<file path="src/rtl/regfile_if.sv">
// Register-file access bus: one write port and one combinational read port.
// The CPU datapath drives the master side; the register file sits on the slave side.
interface regfile_if #(
  parameter int DATA_WIDTH = 8,
  parameter int ADDR_WIDTH = 1
);
  logic                  we;
  logic [ADDR_WIDTH-1:0] waddr;
  logic [DATA_WIDTH-1:0] wdata;
  logic [ADDR_WIDTH-1:0] rsel;
  logic [DATA_WIDTH-1:0] rdata;

  modport master (
    output we,
    output waddr,
    output wdata,
    output rsel,
    input  rdata
  );

  modport slave (
    input  we,
    input  waddr,
    input  wdata,
    input  rsel,
    output rdata
  );
endinterface : regfile_if

</file>
<file path="src/rtl/regfile.sv">
// Small register file for the eight-bit datapath: NUM_REGS x DATA_WIDTH flops,
// one synchronous write port, one combinational read port, asynchronous clear.
module regfile #(
  parameter int DATA_WIDTH = 8,
  parameter int NUM_REGS   = 2,
  parameter int ADDR_WIDTH = 1
) (
  input  logic     clk,
  input  logic     reset,     // active-low despite the name
  regfile_if.slave bus
);

  logic [DATA_WIDTH-1:0] r_regs [NUM_REGS];
  logic [NUM_REGS-1:0]   w_wen;
  logic                  w_we_valid;
  logic [DATA_WIDTH-1:0] w_rdata;

  // An X/Z write enable must never open a write; in synthesis this is just we.
  assign w_we_valid = (bus.we === 1'b1);

  // One-hot write decode. Out-of-range addresses match no register, and an
  // X address never compares true, so neither can disturb stored data.
  always_comb begin
    // NOTE: every comb output gets a default first, otherwise the tool infers a latch.
    w_wen = '0;
    for (int i = 0; i < NUM_REGS; i++) begin
      if (w_we_valid && (bus.waddr == ADDR_WIDTH'(i))) begin
        w_wen[i] = 1'b1;
      end
    end
  end

  // NOTE: this array is tiny and must read 0 out of reset, so it is built from
  // resettable flops rather than a RAM macro, which could not be cleared asynchronously.
  always_ff @(posedge clk or negedge reset) begin
    if (!reset) begin
      for (int i = 0; i < NUM_REGS; i++) begin
        // NOTE: sequential state uses non-blocking assignments so all flops update together.
        r_regs[i] <= '0;
      end
    end else begin
      for (int i = 0; i < NUM_REGS; i++) begin
        if (w_wen[i]) begin
          r_regs[i] <= bus.wdata;
        end
      end
    end
  end

  // Read mux with no write bypass; indices past NUM_REGS read as 0.
  always_comb begin
    w_rdata = '0;
    for (int i = 0; i < NUM_REGS; i++) begin
      if (bus.rsel == ADDR_WIDTH'(i)) begin
        w_rdata = r_regs[i];
      end
    end
  end

  assign bus.rdata = w_rdata;

endmodule : regfile

</file>
<file path="src/flat_wrapper.sv">
// flat-port wrapper written by rule: the top's interface ports become plain ports
module regfile_flat 
#(
  parameter int DATA_WIDTH = 8,
  parameter int NUM_REGS   = 2,
  parameter int ADDR_WIDTH = 1
)
  (clk, reset, bus_we, bus_waddr, bus_wdata, bus_rsel, bus_rdata);
  regfile_if #(.DATA_WIDTH(DATA_WIDTH), .ADDR_WIDTH(ADDR_WIDTH)) bus_i ();
  input  logic clk;
  input  logic reset;
  input wire logic [$bits(bus_i.we)-1:0] bus_we;
  input wire logic [$bits(bus_i.waddr)-1:0] bus_waddr;
  input wire logic [$bits(bus_i.wdata)-1:0] bus_wdata;
  input wire logic [$bits(bus_i.rsel)-1:0] bus_rsel;
  output wire logic [$bits(bus_i.rdata)-1:0] bus_rdata;
  assign bus_i.we = bus_we;
  assign bus_i.waddr = bus_waddr;
  assign bus_i.wdata = bus_wdata;
  assign bus_i.rsel = bus_rsel;
  assign bus_rdata = bus_i.rdata;
  regfile #(.DATA_WIDTH(DATA_WIDTH), .NUM_REGS(NUM_REGS), .ADDR_WIDTH(ADDR_WIDTH)) u_core (.clk(clk), .reset(reset), .bus(bus_i));
endmodule
</file>
<file path="config.mk">
export PLATFORM = asap7
export DESIGN_NAME = regfile_flat
export DESIGN_NICKNAME = d
export VERILOG_FILES = /design/src/rtl/regfile_if.sv /design/src/rtl/regfile.sv /design/src/flat_wrapper.sv
export SDC_FILE = /design/constraint.sdc
export NUM_CORES = 1
export LEC_CHECK = 0
export BUFFER_PORTS_ARGS = -buffer_cell BUFx2_ASAP7_75t_R
export CORE_UTILIZATION = 25
export CORNER = TC
export DETAILED_ROUTE_END_ITERATION = 8
export SYNTH_ARGS = -nofsm -noshare
export SYNTH_HDL_FRONTEND = slang
export SYNTH_SLANG_ARGS = --single-unit
export TNS_END_PERCENT = 1
</file>
<file path="constraint.sdc">
# times in ps, capacitances in fF
create_clock -name clk -period 250 [get_ports clk]
set_clock_uncertainty 20 [all_clocks]
set_input_delay 12.5 -clock clk [delete_from_list [all_inputs] [get_ports clk]]
set_output_delay 12.5 -clock clk [all_outputs]
set_load 1 [all_outputs]
</file>
==> results of run 1 <==
cell usage after synthesis:
cell / count / area share
NAND2x1: 17 / 0.13
DFFASRHQNx1: 16 / 0.52
OA21x2: 16 / 0.14
INVx1: 9 / 0.034
AND3x1: 8 / 0.060
AO21x1: 8 / 0.060
BUFx3: 2 / 0.015
BUFx6f: 2 / 0.025
NAND2x2: 1 / 0.013
TIEHIx1: 1 / 0.0038
metrics by stage:
step,instances,setup WS [ps],utilization,hold slack [ps]
CTS,192,40.1,0.393,7.38
detailed placement,159,74.6,0.336,3.41
global route,192,34.1,0.393,7.36
global placement,159,82.4,0.336,3.10
finish,192,41.4,0.393,7.75
floorplan,95,105,-,-28.7
timing repair:
item / CTS / global route
setup buffers: 0 / 0
hold buffers: 29 / 0
hold endpoints to repair: 32 / 0
worst max-delay path: stages, from the launching register on:
cell,delay (ps)
DFFASRHQNx1,70
NAND2x1,19
OA21x2,24
BUFx2,19
layer usage:
layer  routed length [um]  vias to the layer above  global-route usage
M2                     91                      481              0.0811
M7                      0                        -                   0
M4                     20                       12              0.0144
M1                      -                      369                   -
M6                      0                        0                   0
M3                    103                       48              0.0770
M5                     10                        0              0.0178
kinds of logic after synthesis:
kind of cell	share of synthesized area
other	0.00376
flip-flops	0.521
buffers and inverters	0.0739
AO/OA/AOI/OAI	0.201
AND/OR/NAND/NOR	0.201
cell type report:
class                   instances  area share
inverters                       9      0.0229
tie cells                      16      0.0407
repair buffers                 49       0.208
well taps                      48      0.0814
multi-input cells              50       0.271
flip-flops and latches         16       0.353
clock buffers                   4      0.0229
worst paths after layout:
check,endpoint,slack [ps],cells past startpoint,startpoint
hold reg to reg,u_core.r_regs[14],49,2,u_core.r_regs[14]
setup reg to reg,u_core.r_regs[0],86,3,u_core.r_regs[0]
hold / removal,u_core.r_regs[8],8,4,bus_waddr
min in group asynchronous,u_core.r_regs[1],12,5,reset
setup / recovery,bus_rdata[1],41,3,u_core.r_regs[1]
max in group asynchronous,u_core.r_regs[6],174,5,reset
placed cells by master, fill, tap and decap left out:
master	synthesis	layout
DFFASRHQNx1	16	16
TIEHIx1	1	16
OA21x2	16	16
INVx1	9	9
AND3x1	8	8
AO21x1	8	8
BUFx8	0	1
BUFx2	0	52
NAND2x1	17	17
NAND2x2	1	1
report_power, final:
group          total [mW]  switching, mW  internal [mW]  leakage, nW
Sequential         0.0799        0.00556         0.0743         2.88
Combinational      0.0554         0.0236         0.0318         7.52
Clock              0.0494         0.0237         0.0257        0.443
Total               0.185         0.0529          0.132         10.8
==> impl_metrics.py, run 1 <==
metrics = {
    "critical_path": {
        "required_ps": 218,
        "arrival_ps": 176,
        "cp-start-kind": "flip-flop",
        "crit_type": "flip-flop to primary output",
        "cp-end-kind": "primary output",
        "worstPathMaxFanout": 2,
    },
    "finish": {
        "reg_top3": "u_core.r_regs x16",
        "drive_gt1_frac": 0.486,
        "largest_register": "u_core.r_regs",
        "nNetsFinal": 158,
        "n_fill_cell": 247,
        "n_antenna_cell": 0,
        "regArea_um2": 6.07,
        "largest_register_ffs": 16,
        "areaGrowthSynthToFinish_pct": 47.7,
        "multi_input_area_um2": 4.67,
        "fin_area_um2": 17.2,
    },
    "floorplan": {
        "die_height_um": 8.82,
        "die_w_um": 8.82,
        "core_um2": 43.7,
        "io_pins": 21,
        "rows": 24,
        "dieArea_um2": 77.8,
        "initial_core_util": 0.266,
    },
    "power_and_ir_drop": {
        "pwr_density_cell_nw_per_um2": 10700,
        "leakagePower_nw": 10.8,
        "ir_drop_mv": 1.52,
        "finalPower_uw": 185,
    },
    "placement": {
        "io_buffers": 20,
        "dp_hpwl_um": 159,
        "placedInstanceArea_um2": 14.7,
        "gp_congestion": 0.483,
    },
    "routing": {
        "via_per_inst": 4.74,
        "num_vias": 910,
        "drt_pass1_iterations": 2,
        "wl_um": 226,
        "post_drt_wl_per_cell_um": 1.18,
        "ant_nets": 0,
        "drc": 0,
        "drtIter0Drc": 12,
    },
    "clock_tree": {
        "cts_root_buf": "BUFx2",
        "cts.clk_slew.worst_paths_ps": 29,
        "cts_made_buffers": 3,
        "cts_tree": "built",
        "cts_buffer_depth": 2,
        "clkSinkCount": 16,
        "clock_latency_ps": 43,
        "cts_resized": 0,
        "cts-htree-levels": 1,
    },
    "sta": {
        "tns_ps": 0,
        "fin_crit_sh": 0.834,
        "worst_slew_pin_slew_ps": 76.5,
        "final_max_slew_viol_count": 0,
        "setup_viol": 0,
        "min_period_ps": 209,
        "hold_viol_final": 0,
        "max_slew_margin": 0.761,
        "rsz0062_at_grt": "false",
        "fmax_ghz": 4.79,
    },
    "grt": {
        "grt_overflow": 0,
        "grt_max_degree": 17,
        "grt_pass1_wl_um": 385,
        "track_usage": 0.0390,
        "grt_pass1_vias": 936,
    },
    "worst_hold_path": {
        "hold_class": "primary input to flip-flop",
    },
    "synth": {
        "syn-cell-area_um2": 11.6,
        "synth_seq_area_share": 0.521,
        "ys_ff_latch": 16,
        "yosysWarnings": 1,
        "netlist_instances": 80,
        "synth_cell_types": 10,
        "postSynthAreaPerCell_um2": 0.145,
    },
    "outcome": {
        "status": "completed",
    },
    "job": {
        "maxCapViolations": 0,
    },
}
Power figures use the tool's default switching activity.
==> inputs of run 2 (changes only) <==
- clock period: 250 -> 192 ps (I/O delays scaled with it)
==> run 2 against run 1 <==
  * Combinational power up 56%
  * Global-route usage increased by 0.085 points
  * Flip-flop and latch count stayed put
  * Wire length is 4.9% higher
  * Hold slack got worse by 2.8 ps
  * Utilization rose by 2.1 points
  * Via count rose by 9.0%
  * Register-to-register slack lost 87 ps
  * The flow now finishes with violations (negative setup slack)
  * Cell area rose by 5.3%
  * Critical path depth did not move
==> impl_metrics.py, run 2 (synthesis results as in run 1) <==
metrics = {
    "clock_tree": {
        "clock_latency_ps": 43,
        "cts_buffer_depth": 2,
        "cts_made_buffers": 3,
        "cts_tree": "built",
        "cts.clk_slew.worst_paths_ps": 29,
        "cts_root_buf": "BUFx2",
        "cts-htree-levels": 1,
        "clkSinkCount": 16,
    },
    "routing": {
        "via_per_inst": 4.94,
        "post_drt_wl_per_cell_um": 1.18,
        "drtIter0Drc": 48,
        "drt_pass1_iterations": 2,
        "num_vias": 992,
        "wl_um": 237,
        "drc": 0,
        "ant_nets": 0,
    },
    "critical_path": {
        "crit_type": "flip-flop to primary output",
        "required_ps": 162,
        "path_cells": "NAND2x1, OA21x2, BUFx3",
        "worst-path-buf-inv": 1,
        "arrival_ps": 169,
        "slowest_stage": "DFFASRHQNx1",
        "critical_path.max_stage_delay_ps": 67,
        "cp-end-kind": "primary output",
        "cp-start-kind": "flip-flop",
        "worstPathMaxFanout": 2,
        "crit_family": "flip-flops",
    },
    "floorplan": {
        "io_pins": 21,
        "initial_core_util": 0.266,
        "die_w_um": 8.82,
        "core_um2": 43.7,
        "die_height_um": 8.82,
        "rows": 24,
        "dieArea_um2": 77.8,
    },
    "power_and_ir_drop": {
        "leakagePower_nw": 12.1,
        "pwr_density_cell_nw_per_um2": 14000,
        "ir_drop_mv": 2.75,
    },
    "outcome": {
        "status": "complete, but fails checks",
        "violations": "negative setup slack",
    },
    "grt": {
        "grt_pass1_vias": 1010,
        "grt_pass1_wl_um": 409,
        "use_m2": 0.0860,
        "grt_overflow": 0,
        "track_usage": 0.0399,
        "grt_max_degree": 17,
        "global_route.usage.m4": 0.0154,
        "use_m3": 0.0787,
        "grt.busiest_layer": "M2",
    },
    "finish": {
        "areaGrowthSynthToFinish_pct": 55.6,
        "n_antenna_cell": 0,
        "largest_register": "u_core.r_regs",
        "fin_util": 0.414,
        "layout_common_cells": "BUFx2, BUFx3, NAND2x1",
        "n_fill_cell": 232,
        "reg_top3": "u_core.r_regs x16",
        "layout_commonest_cell": "BUFx2",
        "drive_gt1_frac": 0.516,
        "largest_register_ffs": 16,
        "nNetsFinal": 167,
    },
    "placement": {
        "dp_hpwl_um": 161,
        "gp_congestion": 0.479,
        "io_buffers": 20,
    },
    "job": {
        "maxCapViolations": 0,
    },
    "sta": {
        "rsz0062_at_grt": "true",
        "hold_viol_final": 0,
        "setup_viol": 9,
        "tns_ps": -38.1,
        "finalWorstSetupSlack_ps": -6.12,
        "fin_crit_sh": 1.03,
        "final_max_slew_viol_count": 0,
        "fmax_ghz": 5.05,
        "worst_slew_pin_slew_ps": 79.7,
        "max_slew_margin": 0.751,
        "min_period_ps": 198,
    },
    "worst_hold_path": {
        "hold_class": "primary input to flip-flop",
    },
}
run 2: changes by cell type in the layout (fill, tap and decap cells not counted):
cell   before  now
BUFx3       0   18
BUFx2      52   43
run 2: stage by stage:
stage	area (um2)	power, mW	setup slack, ps	std cells	hold slack, ps
5_1_grt	18.1	0.261	-11.4	201	6.91
6_report	18.1	0.253	-6.12	201	4.91
3_3_place_gp	14.7	0.165	27.3	159	0.708
2_1_floorplan	12.3	0.149	49.8	95	-31.6
4_1_cts	18.0	0.253	-6.46	200	5.62
3_5_place_dp	14.7	0.165	20.9	159	0.705
run 2: cell type report:
| cell class | instances | area [um2] | share of cell area |
|---|---|---|---|
| clock buffers | 4 | 0.394 | 0.0217 |
| inverters | 9 | 0.394 | 0.0217 |
| multi-input cells | 50 | 4.67 | 0.258 |
| flip-flops and latches | 16 | 6.07 | 0.335 |
| well taps | 48 | 1.40 | 0.0773 |
| tie cells | 16 | 0.700 | 0.0386 |
| repair buffers | 58 | 4.49 | 0.248 |
run 2: timing repair:
item,in CTS,in global routing
gates resized for setup,8,1
setup buffers,8,1
hold endpoints to repair,32,0
hold buffers,29,0
pin swaps,8,0
setup endpoints to repair,8,8
run 2: worst paths after layout:
kind                                         from                 to  slack [ps]  cells past startpoint
worst max register to register   u_core.r_regs[0]   u_core.r_regs[0]        -0.3                      5
min in group asynchronous                   reset   u_core.r_regs[1]          10                      5
worst min register to register  u_core.r_regs[14]  u_core.r_regs[14]          50                      2
max in group asynchronous                   reset  u_core.r_regs[14]         118                      5
worst min-delay path                    bus_waddr   u_core.r_regs[8]           5                      4
worst max-delay path             u_core.r_regs[1]       bus_rdata[1]          -6                      3
run 2: power breakdown:
group / switching [mW] / internal [mW] / leakage (nW)
Sequential: 0.00599 / 0.0967 / 2.88
Combinational: 0.0345 / 0.0519 / 8.82
Clock: 0.0305 / 0.0335 / 0.443
run 2: tightest hold or removal path, stage by stage:
cell    delay [ps]
BUFx2           16
INVx1           21
AND3x1          23
AO21x1          17
run 2: per-layer routing:
| layer | vias to the layer above | wire, um |
|---|---|---|
| M1 | 387 | - |
| M2 | 541 | 97 |
| M3 | 55 | 111 |
| M4 | 9 | 21 |
| M5 | 0 | 7 |
| M6 | 0 | 0 |
| M7 | - | 0 |
==> inputs of run 3 (changes only) <==
- CORE_UTILIZATION: 25 -> 30
==> run 3 against run 2 <==
  * The flow still finishes with violations (negative setup slack)
  * Utilization is 8.4 points higher
  * Fmax is 0.22% higher
  * Critical path depth stayed put
  * Register-to-register slack hardly changed
  * Critical path type unchanged
==> impl_metrics.py, run 3 (synthesis results as in run 1) <==
metrics = {
    "outcome": {
        "status": "complete, but fails checks",
        "violations": "negative setup slack",
    },
    "floorplan": {
        "io_pins": 21,
        "dieArea_um2": 67.7,
        "die_w_um": 8.23,
        "rows": 22,
        "die_height_um": 8.23,
        "core_um2": 36.6,
        "initial_core_util": 0.318,
    },
    "clock_tree": {
        "cts_tree": "built",
        "cts.clk_slew.worst_paths_ps": 28,
        "clkSinkCount": 16,
        "cts_root_buf": "BUFx2",
        "cts_buffer_depth": 2,
        "clock_latency_ps": 43,
        "cts-htree-levels": 1,
        "cts_made_buffers": 3,
    },
    "critical_path": {
        "worstPathMaxFanout": 2,
        "crit_type": "flip-flop to primary output",
        "arrival_ps": 168,
        "cp-end-kind": "primary output",
        "r2r-start": "u_core.r_regs[4]",
        "rr_worst_depth": 5,
        "reg2reg_to": "u_core.r_regs[4]",
        "critical_path.max_stage_delay_ps": 68,
        "cp-start-kind": "flip-flop",
        "r2r_slack_ps": -0.8,
        "path_cells": "NAND2x1, OA21x2, BUFx3",
        "slowest_stage": "DFFASRHQNx1",
        "required_ps": 162,
    },
    "grt": {
        "grt_pass1_vias": 968,
        "grt_overflow": 0,
        "grt_pass1_wl_um": 400,
        "track_usage": 0.0474,
        "grt_max_degree": 17,
    },
    "routing": {
        "drt_pass1_iterations": 2,
        "post_drt_wl_per_cell_um": 1.20,
        "num_vias": 976,
        "via_per_inst": 4.90,
        "drtIter0Drc": 21,
        "ant_nets": 0,
        "wl_um": 238,
        "drc": 0,
    },
    "finish": {
        "largest_register_ffs": 16,
        "drive_gt1_frac": 0.529,
        "layout_commonest_cell": "BUFx2",
        "n_antenna_cell": 0,
        "areaGrowthSynthToFinish_pct": 56.4,
        "stdcell_count": 199,
        "nNetsFinal": 170,
        "reg_top3": "u_core.r_regs x16",
        "largest_register": "u_core.r_regs",
        "n_fill_cell": 204,
        "fin_util": 0.498,
        "layout_common_cells": "BUFx2, BUFx3",
    },
    "job": {
        "maxCapViolations": 0,
    },
    "sta": {
        "fin_crit_sh": 1.03,
        "fmax_ghz": 5.06,
        "min_period_ps": 198,
        "final_max_slew_viol_count": 0,
        "finalWorstSetupSlack_ps": -5.69,
        "max_slew_margin": 0.742,
        "hold_viol_final": 0,
        "rsz0062_at_grt": "true",
        "worst_slew_pin_slew_ps": 82.5,
        "setup_viol": 9,
        "holdWs_ps": 9.13,
    },
    "placement": {
        "post-place-ws_ps": 25.6,
        "place_inst": 156,
        "gp_congestion": 0.493,
        "io_buffers": 20,
        "dp_hpwl_um": 162,
    },
    "power_and_ir_drop": {
        "leakagePower_nw": 12.4,
        "pwr_density_cell_nw_per_um2": 13200,
        "ir_drop_mv": 2.96,
    },
    "worst_hold_path": {
        "min_path_cells": 4,
        "hold_class": "primary input to flip-flop",
        "hp-start": "bus_we",
        "worstHoldEndpoint": "u_core.r_regs[12]",
    },
}
-- run 3: changes by cell type in the layout (fill, tap and decap cells not counted), sizes merged --
| cell | before | now |
|---|---|---|
| BUF | 62 | 64 |
-- run 3: worst max-delay path: cells and delay by family (launching register included) --
kind / cells / cell delay, ps
simple gates: 1 / 16
compound gates: 1 / 24
flops: 1 / 68
buf+inv: 1 / 17
-- run 3: layer usage --
layer,global-route usage,wire length (um)
M2,0.0935,85
M3,0.0943,120
M4,0.0203,18
M5,0.0251,13
M6,0,0
M7,0,0
-- run 3: worst max-delay path by stage --
stage,slack (ps),end,startpoint,cells after the start
6_report,-6,bus_rdata[1],u_core.r_regs[1],3
5_1_grt,-11,bus_rdata[1],u_core.r_regs[1],3
3_3_place_gp,29,u_core.r_regs[1],bus_we,3
4_1_cts,-6,bus_rdata[1],u_core.r_regs[1],3
3_5_place_dp,26,u_core.r_regs[13],bus_waddr,5
2_1_floorplan,50,u_core.r_regs[0],bus_we,5
-- run 3: final cells by class --
class                      count  area [um2]  area share
timing repair buffer          61        4.81       0.264
tap                           44        1.28      0.0705
inverter                       9       0.394      0.0216
tie                           16       0.700      0.0385
multi-input combinational     50        4.72       0.260
sequential                    16        6.07       0.333
clock buffer                   3       0.219      0.0120
-- run 3: what timing repair did --
item / CTS / global route
gates resized for setup: 8 / 4
hold buffers: 30 / 0
pin swaps: 8 / 0
setup buffers: 8 / 2
endpoints found under the setup margin: 8 / 8
hold endpoints to repair: 32 / 0
-- run 3: through the flow --
stage / total power [mW] / TNS, ps / cell area, um2
3_5_place_dp: 0.166 / 0 / 14.7
5_1_grt: 0.248 / -87.1 / 18.2
4_1_cts: 0.235 / -39.1 / 17.9
2_1_floorplan: 0.149 / 0 / 12.3
6_report: 0.239 / -37.7 / 18.2
3_3_place_gp: 0.165 / 0 / 14.7
-- run 3: report_power, final --
group / leakage (nW) / internal [mW] / total, mW / switching, mW
Clock: 0.205 / 0.0163 / 0.0461 / 0.0298
Sequential: 2.88 / 0.0968 / 0.103 / 0.00621
Combinational: 9.31 / 0.0548 / 0.0903 / 0.0355
